**src/rtl/datamem_arbiter.sv**
```systemverilog
// Two-port arbiter/sequencer for the single-ported 16-bit data memory.
// One access in flight at a time; read data returned after a fixed latency.
module datamem_arbiter #(
   parameter int LAT   = 2,
   parameter int FIXED = 0
) (
   input  logic        clk,
   input  logic        reset,
   input  logic        p0_req,
   input  logic        p0_we,
   input  logic [15:0] p0_addr,
   input  logic [15:0] p0_wdata,
   output logic        p0_gnt,
   output logic        p0_done,
   output logic [15:0] p0_rdata,
   input  logic        p1_req,
   input  logic        p1_we,
   input  logic [15:0] p1_addr,
   input  logic [15:0] p1_wdata,
   output logic        p1_gnt,
   output logic        p1_done,
   output logic [15:0] p1_rdata,
   output logic        mem_en,
   output logic        mem_we,
   output logic [15:0] mem_addr,
   output logic [15:0] mem_wdata,
   input  logic [15:0] mem_rdata,
   output logic        busy
);
   // state | meaning
   // IDLE  | arbitrating; grant is combinational from the requests
   // ISSUE | memory strobe driven from the latched command
   // WAIT  | counting down the read latency
   typedef enum logic [1:0] {IDLE, ISSUE, WAIT} state_t;

   localparam logic [3:0] LAT_C = 4'(LAT);

   state_t      state_q, state_d;
   logic [3:0]  cnt_q, cnt_d;
   logic        rr_q, rr_d;
   logic        owner_q, owner_d;
   logic        cmd_we_q, cmd_we_d;
   logic [15:0] cmd_addr_q, cmd_addr_d;
   logic [15:0] cmd_wdata_q, cmd_wdata_d;
   logic        p0_done_q, p0_done_d;
   logic        p1_done_q, p1_done_d;
   logic [15:0] p0_rdata_q, p0_rdata_d;
   logic [15:0] p1_rdata_q, p1_rdata_d;
   logic        win1;
   logic        gnt0;
   logic        gnt1;

   // rr_q=1 means port 1 is preferred on a tie
   always_comb begin
      win1 = 1'b0;
      if (p1_req && !p0_req) begin
         win1 = 1'b1;
      end else if (p1_req && p0_req && (FIXED == 0)) begin
         win1 = rr_q;
      end
   end

   // Gated by reset so every output is quiet while reset is held
   assign gnt0 = reset && (state_q == IDLE) && p0_req && !win1;
   assign gnt1 = reset && (state_q == IDLE) && p1_req && win1;

   always_comb begin
      state_d     = state_q;
      cnt_d       = cnt_q;
      rr_d        = rr_q;
      owner_d     = owner_q;
      cmd_we_d    = cmd_we_q;
      cmd_addr_d  = cmd_addr_q;
      cmd_wdata_d = cmd_wdata_q;
      p0_done_d   = 1'b0;
      p1_done_d   = 1'b0;
      p0_rdata_d  = p0_rdata_q;
      p1_rdata_d  = p1_rdata_q;
      unique case (state_q)
         IDLE: begin
            if (gnt0 || gnt1) begin
               state_d     = ISSUE;
               owner_d     = gnt1;
               cmd_we_d    = gnt1 ? p1_we    : p0_we;
               cmd_addr_d  = gnt1 ? p1_addr  : p0_addr;
               cmd_wdata_d = gnt1 ? p1_wdata : p0_wdata;
               if (FIXED == 0) begin
                  rr_d = gnt0;
               end
            end
         end
         ISSUE: begin
            state_d = WAIT;
            cnt_d   = LAT_C;
         end
         WAIT: begin
            cnt_d = cnt_q - 4'd1;
            if (cnt_q == 4'd1) begin
               state_d = IDLE;
               if (!cmd_we_q) begin
                  if (owner_q) begin
                     p1_rdata_d = mem_rdata;
                  end else begin
                     p0_rdata_d = mem_rdata;
                  end
               end
               p0_done_d = !owner_q;
               p1_done_d = owner_q;
            end
         end
         default: state_d = IDLE;
      endcase
   end

   always_ff @(posedge clk) begin
      if (!reset) begin
         state_q     <= IDLE;
         cnt_q       <= 4'd0;
         rr_q        <= 1'b0;
         owner_q     <= 1'b0;
         cmd_we_q    <= 1'b0;
         cmd_addr_q  <= 16'h0000;
         cmd_wdata_q <= 16'h0000;
         p0_done_q   <= 1'b0;
         p1_done_q   <= 1'b0;
         p0_rdata_q  <= 16'h0000;
         p1_rdata_q  <= 16'h0000;
      end else begin
         state_q     <= state_d;
         cnt_q       <= cnt_d;
         rr_q        <= rr_d;
         owner_q     <= owner_d;
         cmd_we_q    <= cmd_we_d;
         cmd_addr_q  <= cmd_addr_d;
         cmd_wdata_q <= cmd_wdata_d;
         p0_done_q   <= p0_done_d;
         p1_done_q   <= p1_done_d;
         p0_rdata_q  <= p0_rdata_d;
         p1_rdata_q  <= p1_rdata_d;
      end
   end

   assign p0_gnt    = gnt0;
   assign p1_gnt    = gnt1;
   assign p0_done   = p0_done_q;
   assign p1_done   = p1_done_q;
   assign p0_rdata  = p0_rdata_q;
   assign p1_rdata  = p1_rdata_q;
   assign mem_en    = (state_q == ISSUE);
   assign mem_we    = (state_q == ISSUE) && cmd_we_q;
   assign mem_addr  = cmd_addr_q;
   assign mem_wdata = cmd_wdata_q;
   assign busy      = (state_q != IDLE);

endmodule

```
**config.mk**
```make
export PLATFORM = asap7
export DESIGN_NAME = datamem_arbiter
export DESIGN_NICKNAME = d
export VERILOG_FILES = /design/src/rtl/datamem_arbiter.sv
export SDC_FILE = /design/constraint.sdc
export NUM_CORES = 1
export LEC_CHECK = 0
export BUFFER_PORTS_ARGS = -buffer_cell BUFx2_ASAP7_75t_R
export CAP_MARGIN = 15
export CELL_PAD_IN_SITES_DETAIL_PLACEMENT = 0
export CELL_PAD_IN_SITES_GLOBAL_PLACEMENT = 1
export CORE_MARGIN = 1
export CORE_UTILIZATION = 41
export CORNER = BC
export DETAILED_ROUTE_END_ITERATION = 16
export GPL_TIMING_DRIVEN = 0
export PLACE_DENSITY = 0.88
export SLEW_MARGIN = 20
export SYNTH_ARGS = -nofsm -noshare
export SYNTH_HDL_FRONTEND = slang
export SYNTH_SLANG_ARGS = --single-unit
```
**constraint.sdc**
```tcl
# times in ps, capacitances in fF
create_clock -name clk -period 360 [get_ports clk]
set_clock_uncertainty 5 [all_clocks]
set_input_delay 36 -clock clk [delete_from_list [all_inputs] [get_ports clk]]
set_output_delay 36 -clock clk [all_outputs]
set_load 3 [all_outputs]
```
=== Yosys cells after proc, flatten, opt, wreduce, memory -nomap -nowiden ===
Cells that the tools add are included.

* Register bits after elaboration: 75
* Input port bits: 86
* Logic and storage cells: 48

* Add/subtract/negate cells: 1
* Equal/unequal tests: 5
* Mux-type cells: 9
* Bitwise operators: 2
* Reduce and logical (&&, ||, !) cells: 20

{| class="wikitable"
|+ Operators with widths
! operator !! count
|-
| $mux W16 || 2
|-
| $logic_and A1 B1 Y1 || 8
|-
| $pmux W4 S2 || 1
|-
| $reduce_and A4 Y1 || 2
|-
| $pmux W2 S3 || 1
|-
| $eq A4 B1 Y1 const B || 1
|-
| $mux W2 || 2
|-
| $reduce_and A2 Y1 || 2
|-
| $reduce_bool A2 Y1 || 2
|-
| $sub A4 B1 Y4 const B || 1
|-
| $logic_not A1 Y1 || 3
|-
| $mux W1 || 3
|-
| $reduce_and A3 Y1 || 1
|-
| $eq A2 B1 Y1 const B || 1
|-
| $eq A2 B2 Y1 const B || 1
|-
| $logic_not A2 Y1 || 1
|-
| $ne A2 B1 Y1 const B || 1
|-
| $ne A2 B2 Y1 const B || 1
|-
| $not A1 Y1 || 2
|-
| $logic_or A1 B1 Y1 || 1
|}

=== Depth between registers and ports, before layout ===
* Word-level depth: 8
* Depth in mapped cells: 7

=== Worst setup path before layout ===
No wires, ideal clock.

* Kind: flip-flop to flip-flop
* From: register state_q[0]
* To: register cmd_we_q
* Library setup time: 15.2 ps
* Arrival: 159.4 ps
* Data required time: 339.8 ps
* Setup slack: 180.4 ps
* Cell stages (with the launch flop): 8
* Period minus slack after synthesis: 179.6 ps
* Cells stage by stage: DFFHQNx1 -> BUFx6f -> AND3x4 -> OAI21x1 -> BUFx3 -> BUFx6f -> NAND2x1 -> OA211x2

* Word-level cells in the longest chain between the ends: 6

{| class="wikitable"
|+ Ends and longest elaborated chain
! element !! line !! text
|-
| from (decl) || 38 || <nowiki>state_t state_q, state_d;</nowiki>
|-
| from (signal assigned) || 129 || <nowiki>state_q <= state_d;</nowiki>
|-
| $logic_not A2 Y1 (*) || 64, 65, 79 ||
|-
| $logic_and A1 B1 Y1 || 64, 65 ||
|-
| $logic_and A1 B1 Y1 (on tied branches) (2 in series) || 64, 65 ||
|-
| $logic_or A1 B1 Y1 || 81 || <nowiki>if (gnt0 || gnt1) begin</nowiki>
|-
| $reduce_and A2 Y1 (no line) || - ||
|-
| to (signal assigned) || 133 || <nowiki>cmd_we_q <= cmd_we_d;</nowiki>
|-
| to (decl) || 42 || <nowiki>logic cmd_we_q, cmd_we_d;</nowiki>
|}

Mark *: on every way between the ends. The rest lies on a longest branch, timed or not.
A chain may end at the register's enable or synchronous reset.

=== Worst setup path in the final report ===
* From: register state_q[0]
* To: output port p1_gnt

* Word-level cells in the longest chain between the ends: 4

{| class="wikitable"
|+ Ends and longest elaborated chain
! element !! line !! text
|-
| $logic_not A2 Y1 || 65 || <nowiki>assign gnt1 = reset && (state_q == IDLE) && p1_req && win1;</nowiki>
|-
| $logic_and A1 B1 Y1 (3 in series) || 65 ||
|-
| to (decl) || 20 || <nowiki>output logic p1_gnt,</nowiki>
|}

No other way between the ends.

==> impl_metrics.yaml <==
clock_network:
  clk_pin_slew_ps: 17
  clock_tree.buffer_depth: 2
  cts_max_level: 3
  cts_tree: "done"
  cts.root.buffer_cell: "BUFx4"
  ctsResizeCount: 0
  cts_buffers: 9
  cts_hold_buf: 0
  cts_sinks: 75
  cts_setup_buffers: 0
  clock_latency_ps: 47
critical_path:
  cp_data_arrival_time_ps: 202
  critical_path_required_ps: 319
  cp_max_fo: 10
  critPathKind: "reg -> out"
  worst_setup_path_end_kind: "primary output"
  cp-start-kind: "flop"
detailed_routing:
  drtAntennaViolNets: 0
  drt_iter0_drc: 66
  viasPerCell: 6.18
  wirelength_um: 1230
  drc: 0
  wl_per_cell_um: 1.78
  firstDrtPassIters: 4
  vias: 4278
floorplanning:
  initial_core_util_pct: 41.8
  dieArea_um2: 183
  die_w_um: 13.5
  core.rowCount: 42
  die_h_um: 13.5
  coreArea_um2: 130
  io_pins: 157
synth:
  ys_types: 30
  synth_seq_area_share_pct: 40.1
  ys_ff_latch: 75
  yosys_warnings: 1
  avgSynthCellArea_um2: 0.125
  syn-num-nets: 522
  netlist_area_um2: 54.5
  postSynthCellCount: 436
finish:
  fill_cells: 707
  final_common_cell: "BUFx2"
  final_cells: 692
  n_antenna_cell: 0
  nets: 689
  final_util_pct: 53.8
  area_growth_pct: 28.8
  fin_area_um2: 70.2
  layout-drive-gt1-share_pct: 51.2
  layout_common_cells: "175 x BUFx2, 87 x INVx1, 75 x DFFHQNx1"
min_path:
  hp-class: "in -> reg"
grt:
  grt_max_degree: 13
  grt_overflow: 0
  grt_pass1_vias: 4267
  grt.total_usage_pct: 8.38
  grt_first_pass_wirelength_um: 1940
place:
  gp_congestion: 0.538
  io_buffers: 156
  pre_cts_ws_ps: 166
  postPlaceCellArea_um2: 68.4
  placed_cells: 676
  place_hpwl_um: 995
power_and_ir_drop:
  p_leak_nw: 45.0
  power_mw: 0.780
  peakVddDrop_v: 0.00287
  p_per_area_mw_per_mm2: 11100
flow_run:
  cap_violations: 0
sta:
  worst_pin_slew_ps: 58.1
  relSlewSlack_pct: 81.8
  setup_viol: 0
  period_share_pct: 67.5
  fin_ws_ps: 117
  holdWs_ps: 12.6
  slew_violations: 0
  rsz0062_at_grt: "no"
  final.setup.tns_ps: 0
  hold_viol_final: 0
  post-route-min-period_ps: 243
  max_freq_mhz: 4120
run_status:
  status: "finished clean"
power by group:
group	leakage (nW)	switching, mW	total [mW]	internal (mW)
Combinational	31.3	0.0938	0.193	0.0995
Clock	1.49	0.114	0.231	0.117
Sequential	12.3	0.0145	0.356	0.342
final timing paths:
kind                             from                         to  slack (ps)  depth (start not counted)
max reg2reg     cnt_q[1]$_SDFFE_PN0P_  p0_rdata[14]$_SDFFE_PN0P_         167                          6
max           state_q[0]$_SDFFE_PN0P_                     p1_gnt         117                          6
min                            p0_req          rr_q$_SDFFE_PN0P_          13                          3
min reg2reg  p0_rdata[9]$_SDFFE_PN0P_   p0_rdata[9]$_SDFFE_PN0P_          35                          1
cell families (layout without fill, tap and decap cells):
logic type                count (synthesis)  in the layout  synth area share (%)
xor gates and xnor gates                  1              1                 0.294
buffers and inverters                   125            297                  13.9
and+or+nand+nor                         125            125                  22.1
AOI/OAI and AO/OA                       110            110                  23.6
DFF                                      75             75                  40.1
sequential cells by signal, summed over array words and instances (netlist names):
name / cells
rr_q: 1
mem_wdata: 16
cmd_we_q: 1
p0_rdata: 16
state_q: 2
owner_q: 1
mem_addr: 16
cnt_q: 4
p1_done: 1
p1_rdata: 16
p0_done: 1
critical path, stage by stage (launching register included):
cell      delay, ps
DFFHQNx1         39
BUFx6f           19
AND3x4           24
NAND3x2          20
INVx4            13
BUFx6f           18
BUFx2            18
synthesized netlist by cell type (all sizes together):
master	n	share of area, %
AND2	40	6.5
AO32	1	0.21
BUF	33	6.3
INV	92	7.6
DFFHQN	75	40
OR4	1	0.19
XNOR2	1	0.29
AND5	1	0.53
AND3	8	1.5
OR3	18	2.9
OAI21	1	0.21
AOI211	19	6.1
OR5	1	0.21
AO21	34	5.5
NOR2	3	0.59
NAND3	2	1.1
NAND2	35	5.6
OA211	50	11
OA21	5	0.94
AND4	16	3.0
routing by layer:
metal  vias up  global-route usage, %  wire, µm
M5           0                   3.79        67
M4          73                   6.73       203
M1        1767                      -         -
M7           -                      0         0
M6           0                      0         0
M3         279                   14.4       510
M2        2159                   16.8       452
cell type report:
type	count	area (µm²)	share of cell area [%]
Buffer	33	3.41	4.86
Clock buffer	14	1.69	2.41
Clock inverter	2	0.175	0.249
Inverter	92	4.17	5.94
Multi-Input combinational cell	236	25.1	35.7
Sequential cell	75	21.9	31.1
Tap cell	84	2.45	3.49
Timing Repair Buffer	156	11.4	16.2
Power figures use the tool's default switching activity.
